## config.mk

```make
export PLATFORM = ihp-sg13g2
export DESIGN_NAME = spi_master_ctrl
export DESIGN_NICKNAME = d
export VERILOG_FILES = /design/src/rtl/spi_master_ctrl.sv
export SDC_FILE = /design/constraint.sdc
export NUM_CORES = 1
export LEC_CHECK = 0
export ABC_AREA = 1
export BUFFER_PORTS_ARGS = -buffer_cell sg13g2_buf_4
export CAP_MARGIN = 30
export CORE_ASPECT_RATIO = 1.25
export CORE_MARGIN = 35
export CORE_UTILIZATION = 52
export DETAILED_ROUTE_END_ITERATION = 16
export PLACE_DENSITY_LB_ADDON = 0.08
export SLEW_MARGIN = 10
export SYNTH_ARGS = -nofsm -noshare
export SYNTH_HDL_FRONTEND = slang
export SYNTH_SLANG_ARGS = --single-unit
```

## constraint.sdc

```tcl
create_clock -name clk -period 1 [get_ports clk]
set_input_delay 0.2 -clock clk [delete_from_list [all_inputs] [get_ports clk]]
set_output_delay 0.2 -clock clk [all_outputs]
set_load 0.02 [all_outputs]
```

## src/rtl/spi_master_ctrl.sv

```systemverilog
// SPI mode-0 master controller with byte streaming, abort and a work-enable strobe for the downstream deserializer.
// Build option: define SPI_MSB_FIRST_EN for MSB-first bit order; the default build is LSB-first.
module spi_master_ctrl #(
    parameter int CLK_DIV = 4,
    parameter int LEN_W   = 4
) (
    input  logic             clk,
    input  logic             rst_n,
    input  logic             start,
    input  logic             abort,
    input  logic [LEN_W-1:0] tx_len,
    input  logic [7:0]       tx_data,
    output logic             tx_ack,
    output logic [7:0]       rx_data,
    output logic             rx_valid,
    output logic             busy,
    output logic             done,
    output logic             spi_cs_n,
    output logic             spi_sclk,
    output logic             spi_mosi,
    input  logic             spi_miso,
    output logic             work_en,
    output logic             work_pulse
);

    typedef enum logic [1:0] {
        ST_IDLE  = 2'd0,
        ST_SETUP = 2'd1,
        ST_XFER  = 2'd2,
        ST_HOLD  = 2'd3
    } state_t;

    localparam logic [7:0]       DIV_LAST = 8'(CLK_DIV - 1);
    localparam logic [LEN_W-1:0] LEN_ZERO = {LEN_W{1'b0}};
    localparam logic [LEN_W-1:0] LEN_ONE  = LEN_W'(1);

`ifdef SPI_MSB_FIRST_EN
    localparam logic [2:0] FIRST_IDX = 3'd7;
    localparam logic [2:0] LAST_IDX  = 3'd0;
`else
    localparam logic [2:0] FIRST_IDX = 3'd0;
    localparam logic [2:0] LAST_IDX  = 3'd7;
`endif

    // Walks the bit index in the configured shift direction.
    function automatic logic [2:0] next_idx(input logic [2:0] idx);
`ifdef SPI_MSB_FIRST_EN
        return idx - 3'd1;
`else
        return idx + 3'd1;
`endif
    endfunction

    state_t           state_r;
    logic [7:0]       div_r;
    logic [2:0]       bit_idx_r;
    logic [LEN_W-1:0] len_r;
    logic [7:0]       tx_byte_r;
    logic [7:0]       rx_shift_r;
    logic [7:0]       rx_data_r;
    logic             sclk_r;
    logic             cs_n_r;
    logic             mosi_r;
    logic             busy_r;
    logic             tx_ack_r;
    logic             rx_valid_r;
    logic             done_r;
    logic             work_pulse_r;
    logic             work_en_r;
    logic             div_tc_s;

    assign div_tc_s = (div_r == DIV_LAST);

    // Transaction FSM: divider, bit/byte sequencing and all registered outputs.
    always_ff @(posedge clk or negedge rst_n) begin
        if (!rst_n) begin
            state_r      <= ST_IDLE;
            div_r        <= 8'd0;
            bit_idx_r    <= FIRST_IDX;
            len_r        <= LEN_ZERO;
            tx_byte_r    <= 8'h00;
            rx_shift_r   <= 8'h00;
            rx_data_r    <= 8'h00;
            sclk_r       <= 1'b0;
            cs_n_r       <= 1'b1;
            mosi_r       <= 1'b0;
            busy_r       <= 1'b0;
            tx_ack_r     <= 1'b0;
            rx_valid_r   <= 1'b0;
            done_r       <= 1'b0;
            work_pulse_r <= 1'b0;
            work_en_r    <= 1'b0;
        end else begin
            tx_ack_r     <= 1'b0;
            rx_valid_r   <= 1'b0;
            done_r       <= 1'b0;
            work_pulse_r <= 1'b0;
            if (abort && (state_r != ST_IDLE)) begin
                // Cancel drops the partial byte and returns silently.
                state_r    <= ST_IDLE;
                div_r      <= 8'd0;
                bit_idx_r  <= FIRST_IDX;
                len_r      <= LEN_ZERO;
                rx_shift_r <= 8'h00;
                sclk_r     <= 1'b0;
                cs_n_r     <= 1'b1;
                work_en_r  <= 1'b0;
                mosi_r     <= 1'b0;
                busy_r     <= 1'b0;
            end else begin
                case (state_r)
                    ST_IDLE: begin
                        if (start && !abort && (tx_len != LEN_ZERO)) begin
                            state_r   <= ST_SETUP;
                            div_r     <= 8'd0;
                            bit_idx_r <= FIRST_IDX;
                            len_r     <= tx_len;
                            tx_byte_r <= tx_data;
                            mosi_r    <= tx_data[FIRST_IDX];
                            tx_ack_r  <= 1'b1;
                            cs_n_r    <= 1'b0;
                            work_en_r <= 1'b1;
                            busy_r    <= 1'b1;
                        end else begin
                            div_r <= 8'd0;
                        end
                    end
                    ST_SETUP: begin
                        if (div_tc_s) begin
                            state_r <= ST_XFER;
                            div_r   <= 8'd0;
                        end else begin
                            div_r <= div_r + 8'd1;
                        end
                    end
                    ST_XFER: begin
                        if (!div_tc_s) begin
                            div_r <= div_r + 8'd1;
                        end else if (!sclk_r) begin
                            div_r                 <= 8'd0;
                            sclk_r                <= 1'b1;
                            rx_shift_r[bit_idx_r] <= spi_miso;
                            work_pulse_r          <= 1'b1;
                        end else begin
                            div_r  <= 8'd0;
                            sclk_r <= 1'b0;
                            if (bit_idx_r == LAST_IDX) begin
                                rx_data_r  <= rx_shift_r;
                                rx_valid_r <= 1'b1;
                                len_r      <= len_r - LEN_ONE;
                                bit_idx_r  <= FIRST_IDX;
                                // Next byte starts on this same fall, so SCLK never pauses.
                                if (len_r != LEN_ONE) begin
                                    tx_byte_r <= tx_data;
                                    mosi_r    <= tx_data[FIRST_IDX];
                                    tx_ack_r  <= 1'b1;
                                end else begin
                                    state_r <= ST_HOLD;
                                    mosi_r  <= 1'b0;
                                end
                            end else begin
                                bit_idx_r <= next_idx(bit_idx_r);
                                mosi_r    <= tx_byte_r[next_idx(bit_idx_r)];
                            end
                        end
                    end
                    ST_HOLD: begin
                        if (div_tc_s) begin
                            state_r   <= ST_IDLE;
                            div_r     <= 8'd0;
                            cs_n_r    <= 1'b1;
                            work_en_r <= 1'b0;
                            busy_r    <= 1'b0;
                            done_r    <= 1'b1;
                        end else begin
                            div_r <= div_r + 8'd1;
                        end
                    end
                    default: begin
                        state_r   <= ST_IDLE;
                        div_r     <= 8'd0;
                        sclk_r    <= 1'b0;
                        cs_n_r    <= 1'b1;
                        work_en_r <= 1'b0;
                        mosi_r    <= 1'b0;
                        busy_r    <= 1'b0;
                    end
                endcase
            end
        end
    end

    assign tx_ack     = tx_ack_r;
    assign rx_data    = rx_data_r;
    assign rx_valid   = rx_valid_r;
    assign busy       = busy_r;
    assign done       = done_r;
    assign spi_cs_n   = cs_n_r;
    assign spi_sclk   = sclk_r;
    assign spi_mosi   = mosi_r;
    assign work_en    = work_en_r;
    assign work_pulse = work_pulse_r;

endmodule

```

Word level (Yosys, flattened, before mapping):

Index checks and enable logic that the tools add are counted.

* flip-flop bits (word level): 49
* latch bits: 0
* memory bits (writable): 0
* ROM bits: 0
* input bits: 17
* output and inout bits: 17
* word-level logic and storage cells: 139
* memories: 0

* add/sub/neg operators: 3
* multipliers: 0
* div/mod/pow operators: 0
* $lt $le $gt $ge: 3
* equal/unequal tests: 19
* shift operators: 0
* mux-type cells: 76
* bitwise logic cells: 1
* reduce and logical (&&, ||, !) cells: 22

Operators with widths (count)
* 8-bit two-way mux: 11
* 1-bit two-way mux: 35
* 8-bit case mux with 2 select lines: 2
* 3-bit != test (second input constant): 7
* 4-bit two-way mux: 5
* 2-bit two-way mux: 8
* 3-bit two-way mux: 5
* 7-bit AND reduction: 2
* 2-bit != test (second input constant): 5
* 5-bit AND reduction: 2
* 8-bit by 1-bit adder with 8-bit output (second input constant): 1
* 8-bit bitwise mux: 1
* 8-bit by 2-bit == test with 1-bit output (second input constant): 1
* 3-bit by 4-bit less-than comparator with 1-bit output (second input constant): 2
* 1-bit case mux with 2 select lines: 4
* 2-bit case mux with 4 select lines: 1
* 4-bit case mux with 2 select lines: 1
* 2-bit nonzero test: 4
* 3-bit case mux with 2 select lines: 1
* 3-bit AND reduction: 2
* 3-bit nonzero test: 2
* 2-bit == test (second input constant): 2
* 1-bit logical AND: 4
* 4-bit by 1-bit != test with 1-bit output (second input constant): 1
* other kinds (15): 15

Longest topological paths before layout:

Gate-level depths: netlist of the first run.

* depth in word-level cells: 9
* mapped depth: 9
* mapped depth without buffers: 9

Worst setup path before layout of the first run:

OpenSTA, ideal clock, no wires.

* path kind: reg-to-reg
* start point: reg sclk_r (netlist: spi_sclk)
* end point: reg tx_byte_r[1]
* arrival: 847 ps
* path slack: 33 ps
* stages on the path, launching flop included: 8
* buffers on the path: 0
* cell sequence: dfrbpq_1 > inv_1 > nor3_1 > nand3_1 > nand2_2 > nand2_2 > nand2_1 > nand2_1

* word-level cells in the longest chain between the ends: 2

Ends and longest elaborated chain
* from (decl): line 61 `logic sclk_r;`
* from (signal assigned): line 84 `sclk_r <= 1'b0;`
* from (signal assigned): line 105 `sclk_r <= 1'b0;`
* from (signal assigned): line 141 `sclk_r <= 1'b1;`
* 2-bit != test (no line)
* 7-bit AND reduction (no line)
* to (signal assigned): line 118 `tx_byte_r <= tx_data;`
* to (signal assigned): line 154 `tx_byte_r <= tx_data;`
* to (decl): line 58 `logic [7:0] tx_byte_r;`

No other way between the ends.
A chain may end at the register's enable or synchronous reset.

Final worst setup path of the first run:

* start point: reg div_r[0]
* end point: reg div_r[7]

* word-level cells in the longest chain between the ends: 4
* elaborated cells between the ends (all ways): 5
* those cells by class: add/sub (1); eq/ne (1); mux (3)

Ends and longest elaborated chain
* from (decl): line 55 `logic [7:0] div_r;`
* from (signal assigned): line 133 `div_r <= div_r + 8'd1;`
* from (signal assigned): line 138 `div_r <= div_r + 8'd1;`
* from (signal assigned): line 176 `div_r <= div_r + 8'd1;`
* 8-bit by 1-bit adder with 8-bit output / 8-bit by 2-bit == test with 1-bit output (equally long branches)
* 8-bit two-way mux *: line 129, 168
* 8-bit case mux with 2 select lines *: line 111 `case (state_r)`
* 8-bit two-way mux *: line 98 `if (abort && (state_r != ST_IDLE)) begin`

Mark *: on every way between the ends. The rest lies on a longest branch, timed or not.

==> reports/metrics.csv, run 1 <==
metric,value,unit
maximum VDD drop,27.4,mV
leak pwr,178,nW
Die ar.,0.0268,mm^2
critical path type,flop to flop,
Clock Pin Slew Worst Setup and Hold Paths,50,ps
Placer Congestion,0.480,
Synth top area share,51.6,%
Syn Nets,322,
unrepaired setup endpoints after global routing,true,
Placed Area,0.00548,mm^2
num tapcells,0,
WHS,134,ps
Area contributors post-synth,"dfrbpq_1 (52%), nand2_1 (15%), nand3_1 (6.0%), nor2_1 (4.6%), mux2_1 (3.2%)",
first-pass GRT wire length,14600,um
GRT Metal3 Usage,7.15,%
Initial Utilization,55.5,%
Num CTS Buffers,9,
routed vias/inst,5.55,
outcome,finished with violations,
Register Area,0.00237,mm^2
worst setup margin,-54.5,ps
Worst EP required,1090,ps
pin count of the biggest net entering global routing,9,
CTS tree,done,
"Cell Area, Synth",0.00455,mm^2
register area share after synthesis,51.6,%
Final Skew,6.23,ps
Congestion Overflow GR,0,
core area,0.00821,mm^2
Initial DRC Count,170,
GR Util Metal2,12.3,%
synthesized instance count,305,
PortBufs,33,
Die X,154,um
final core occ,73.5,%
drt drc,0,
initial antenna violation count,0,
GRT Metal4 Usage,0,%
Slew @ Worst Pin,231,ps
TritonRoute pass-1 iters,4,
FP Rows,26,
path category of the worst min-delay check,input pin to flop,
Final Cycle Share,105,%
die height,175,um
footprint of the multi-input gates,0.00210,mm^2
Cell variety after synth,24,
# IOs,34,
dpl hpwl,7200,um
vias in the first global route,2302,
final wirelength,9400,um
area grow syn2layout,32.5,%
crit path capture type,flop,
antenna cells,0,
CTS H-Tree Depth,3,
detailed-route via count,2342,
total global-route track usage,4.74,%
failing checks,setup timing,
Fmax achieved,0.948,GHz
max-fanout violation count,0,
Slew Limit Fails,0,
synthesis warning total,1,
Root Buffer,buf_4,
share of layout cells above drive strength 1,31.3,%
nets@finish,441,
Final min period,1050,ps
fillcell total,378,
final instance area,0.00603,mm^2
Slew headroom,90.8,%
"commonest non-fill, non-tap cell in the layout",nand2_1,
r2r setup slk,-50,ps
final setup fails,30,
clk buf depth,2,
"area leader, netlist",dfrbpq_1,
clock sinks,48,
Max-Cap Viols,0,
DR WL/cell,22.3,um
final antenna-violating net count,0,
Yosys reg bits,48,
P per Cell Area,1070,mW/mm^2
clock latency on the worst-skew pair,230,ps
CP startpoint kind,flop,
syn avg cell area,14.9,um^2
setup TNS,-559,ps
worst-path fanout max,3,
Crit path arrival time,1150,ps
most frequent cells in the layout,"nand2_1 (75), buf_1 (58), buf_4 (44)",
GRT Max-Usage Layer,Metal2,
Hold Fails Final Rpt,0,
## logic make-up (layout without fill, tap and decap cells)
group / after synthesis / after routing / share of synthesized area (%)
AND/OR/NAND/NOR: 196 / 196 / 35.9
flip-flops: 48 / 48 / 51.6
buffers and inverters: 33 / 150 / 4.94
AO/OA/AOI/OAI: 19 / 19 / 4.02
multiplexers: 8 / 8 / 3.19
XOR/XNOR: 1 / 1 / 0.319
## layout make-up
cell class / instances / area share [%]
clock buffers: 9 / 2.17
multi-input cells: 224 / 34.8
repair buffers: 111 / 20.4
inverters: 30 / 3.31
flip-flops and latches: 48 / 39.3
## state kept, by name (all words and copies together), names as in the netlist
signal / cells
bit_idx_r: 3
div_r: 8
done: 1
len_r: 4
rx_data: 8
rx_shift_r: 8
rx_valid: 1
spi_cs_n: 1
spi_mosi: 1
spi_sclk: 1
state_r: 2
tx_ack: 1
tx_byte_r: 7
work_en: 1
work_pulse: 1
## cell usage after synthesis
cell type  count
buf_4          1
nor2b_2        2
inv_1         25
buf_1          1
nand3b_1       8
xnor2_1        1
dfrbpq_1      48
o21ai_1       11
inv_2          3
nand2b_1       1
mux2_1         8
nor2_1        29
buf_8          1
nand3_1       30
nor2_2         4
inv_4          2
nor3_2         2
nand2_2        8
a21oi_2        2
nor2b_1        7
a21oi_1        6
nor3_1        13
nand2_1       91
nor4_1         1
## through the flow
step	setup slack, ps	instances	power [mW]
floorplan	33.2	305	4.56
global placement	-74.1	396	5.26
detailed placement	-83.8	396	5.32
CTS	-19.6	412	6.29
global route	-124	422	6.83
finish	-54.5	422	6.48
## path summary, 6_finish.rpt
path,start,end,cells after the start
max in group asynchronous,rst_n,rx_shift_r[1],3
hold reg to reg,rx_shift_r[7],rx_shift_r[7],2
setup / recovery,div_r[0],div_r[7],7
min in group asynchronous,rst_n,state_r[0],1
setup reg to reg,div_r[0],div_r[7],7
hold / removal,tx_data[4],tx_byte_r[4],3
## per-layer routing
layer | vias up | wire length [um] | share of wire, %
Metal5 | - | 0 | 0
Metal4 | 0 | 313 | 3.3
Metal3 | 55 | 3730 | 40
Metal2 | 1030 | 5360 | 57
Metal1 | 1257 | - | -
## report_power, final
part,switching (mW),internal [mW]
Sequential,0.181,3.22
Clock,0.402,0.331
Combinational,1.28,1.06
Total,1.87,4.61
## repair_timing
item / 4_1_cts / 5_1_grt
endpoints found under the setup margin: 25 / 41
gates resized for setup: 18 / 43
setup buffers: 7 / 11
hold buffers: 0 / 0
pin swaps: 8 / 24
## critical path, stage by stage (launching register included)
cell      delay [ps]
dfrbpq_2         200
nand2_2           90
buf_1            110
nor4_2           200
nand2_2          110
nor2_2            80
nor2_1            50
nor3_1            90
Note: power is estimated with default switching activity, not from simulation.
==> run 2, diff against run 1 <==
--- a/config.mk
+++ b/config.mk
@@ -10,7 +10,7 @@
 export CAP_MARGIN = 30
 export CORE_ASPECT_RATIO = 1.25
 export CORE_MARGIN = 35
-export CORE_UTILIZATION = 52
+export CORE_UTILIZATION = 57
 export DETAILED_ROUTE_END_ITERATION = 16
 export PLACE_DENSITY_LB_ADDON = 0.08
 export SLEW_MARGIN = 10
==> constraint.sdc (replaced) <==
create_clock -name clk -period 1.1 [get_ports clk]
set_input_delay 0.22 -clock clk [delete_from_list [all_inputs] [get_ports clk]]
set_output_delay 0.22 -clock clk [all_outputs]
set_load 0.02 [all_outputs]
==> run 2 against run 1 <==
  * The flow now finishes without violations
  * Cell count is 6.9% lower
  * Combinational power decreased by 23%
  * Sequential share of layout area rose by 2.7 points
  * Die area fell by 5.1%
  * Wire length fell by 10%
  * Clock power fell by 10%
  * Power decreased by 14%
  * Register-to-register slack improved by 110 ps
  * Non-clock buffer count down 29
  * Critical endpoint is now len_r[0]
==> reports/metrics.csv, run 2 (synthesis results as in run 1) <==
metric,value,unit,change
routed vias/inst,5.63,,was 5.55
Hold Fails Final Rpt,0,,unchanged
drt drc,0,,unchanged
outcome,finished clean,,was finished with violations
detailed-route via count,2211,,"was 2,342"
vias in the first global route,2176,,"was 2,302"
Final min period,1040,ps,was 1050 ps
CTS H-Tree Depth,3,,unchanged
reg-to-reg startpoint,div_r[2],,was div_r[0]
DR WL/cell,21.5,um,was 22.3 um
initial antenna violation count,0,,unchanged
leak pwr,150,nW,was 178 nW
Fmax achieved,0.960,GHz,was 0.948 GHz
antenna cells,0,,unchanged
WHS,156,ps,was 134 ps
worst stage delay on the critical path,200,ps,about the same
worst hold stages,3,,unchanged
die height,170,um,was 175 um
FP Rows,25,,was 26
Slew @ Worst Pin,210,ps,was 231 ps
setup TNS,0,ps,was -559 ps
Die ar.,0.0255,mm^2,was 0.0268 mm^2
Congestion Overflow GR,0,,unchanged
CTS tree,done,,unchanged
core area,0.00753,mm^2,was 0.00821 mm^2
nets@finish,412,,was 441
final setup fails,0,,was 30
Worst R2R Path Depth,8,,was 7
RR Endpoint,len_r[0],,was div_r[7]
Max-Cap Viols,0,,unchanged
clock sinks,48,,unchanged
Final Cycle Share,94.7,%,was 105%
crit path from,div_r[2],,was div_r[0]
share of layout cells above drive strength 1,25.2,%,was 31.3%
dpl hpwl,6600,um,was 7200 um
maximum VDD drop,10.2,mV,was 27.4 mV
Worst EP required,1220,ps,was 1090 ps
TritonRoute pass-1 iters,4,,unchanged
CP startpoint kind,flop,,unchanged
"commonest non-fill, non-tap cell in the layout",nand2_1,,unchanged
final wirelength,8450,um,was 9400 um
P per Cell Area,983,mW/mm^2,was 1070 mW/mm^2
Crit path arrival time,1160,ps,was 1150 ps
Slew Limit Fails,0,,unchanged
Initial Utilization,60.5,%,was 55.5%
first-pass GRT wire length,13300,um,"was 14,600 um"
Final Skew,6.35,ps,was 6.23 ps
placed insts,367,,was 396
critical path type,flop to flop,,unchanged
final antenna-violating net count,0,,unchanged
# IOs,34,,unchanged
Num CTS Buffers,9,,unchanged
fillcell total,362,,was 378
final core occ,74.9,%,was 73.5%
CP max-delay cell,dfrbpq_1,,was dfrbpq_2
total global-route track usage,4.60,%,was 4.74%
clock latency on the worst-skew pair,230,ps,about the same
Placer Congestion,0.489,,was 0.480
Clock Pin Slew Worst Setup and Hold Paths,50,ps,about the same
Root Buffer,buf_4,,unchanged
HP Start,tx_data[5],,was tx_data[4]
unrepaired setup endpoints after global routing,true,,unchanged
Initial DRC Count,121,,was 170
path category of the worst min-delay check,input pin to flop,,unchanged
PortBufs,33,,unchanged
most frequent cells in the layout,"nand2_1 (89), buf_4 (43), dfrbpq_1 (39)",,"was nand2_1 (75), buf_1 (58), buf_4 (44)"
hold endpoint,tx_byte_r[5],,was tx_byte_r[4]
worst-path fanout max,4,,was 3
"Critical Path, Cell by Cell",nor2_1 -> nand2_2 -> nor2_2 -> nor2b_2 -> nor2_2 -> nand3_1 -> nand2_1 -> nand2_1,,was nand2_2 -> buf_1 -> nor4_2 -> nand2_2 -> nor2_2 -> nor2_1 -> nor3_1
num tapcells,0,,unchanged
max-fanout violation count,0,,unchanged
area grow syn2layout,23.9,%,was 32.5%
"non-filler cells, final",393,,was 422
pin count of the biggest net entering global routing,9,,unchanged
Die X,150,um,was 154 um
r2r setup slk,60,ps,was -50 ps
Slew headroom,91.6,%,was 90.8%
clk buf depth,2,,unchanged
crit path capture type,flop,,unchanged
## run 2: changes by cell type in the layout (fill, tap and decap cells not counted), sizes merged
cell  change
buf      -29
## run 2: through the flow
step                      worst slack, ps  cell area [um^2]  power (mW)
after floorplan                       133              4550        4.15
after global placement               3.87              5300        4.72
after detailed placement            -57.4              5300        4.76
after CTS                            4.62              5470        5.48
after global routing                -26.6              5640        5.86
final                                57.9              5640        5.55
## run 2: timing repair
action                     CTS  global route
gates cloned                 0             0
pin swaps                    4             7
hold buffers                 0             0
setup endpoints to repair   10            30
setup buffers                5            12
gates resized for setup      2            21
## run 2: worst max-delay path, delay by kind of cell (launching register included)
family / cells / cell delay (ps)
DFF: 1 / 200
and+or+nand+nor: 8 / 740
## run 2: where the power goes
group          switching (mW)  total, mW  internal, mW
logic                    1.03       1.80         0.763
clock network           0.357      0.658         0.301
registers               0.165       3.09          2.93
## run 2: how the worst max path moves through the flow
| stage | to |
|---|---|
| after global routing | len_r[0] |
| after CTS | len_r[0] |
| final | len_r[0] |
| after detailed placement | len_r[2] |
| after floorplan | tx_byte_r[1] |
| after global placement | len_r[0] |
## run 2: final cells by class
| class | instances | area (um^2) | area share [%] |
|---|---|---|---|
| Sequential cell | 48 | 2370 | 42.0 |
| Inverter | 30 | 183 | 3.25 |
| Clock buffer | 9 | 131 | 2.32 |
| Multi-Input combinational cell | 224 | 2020 | 35.8 |
| Timing Repair Buffer | 82 | 938 | 16.6 |
## run 2: routing by layer
layer / vias to the layer above / track usage [%] / wire (um)
Metal3: 50 / 7.24 / 3530
Metal4: 0 / 0 / 339
Metal2: 960 / 11.6 / 4580
Metal1: 1201 / - / -
Metal5: - / 0 / 0
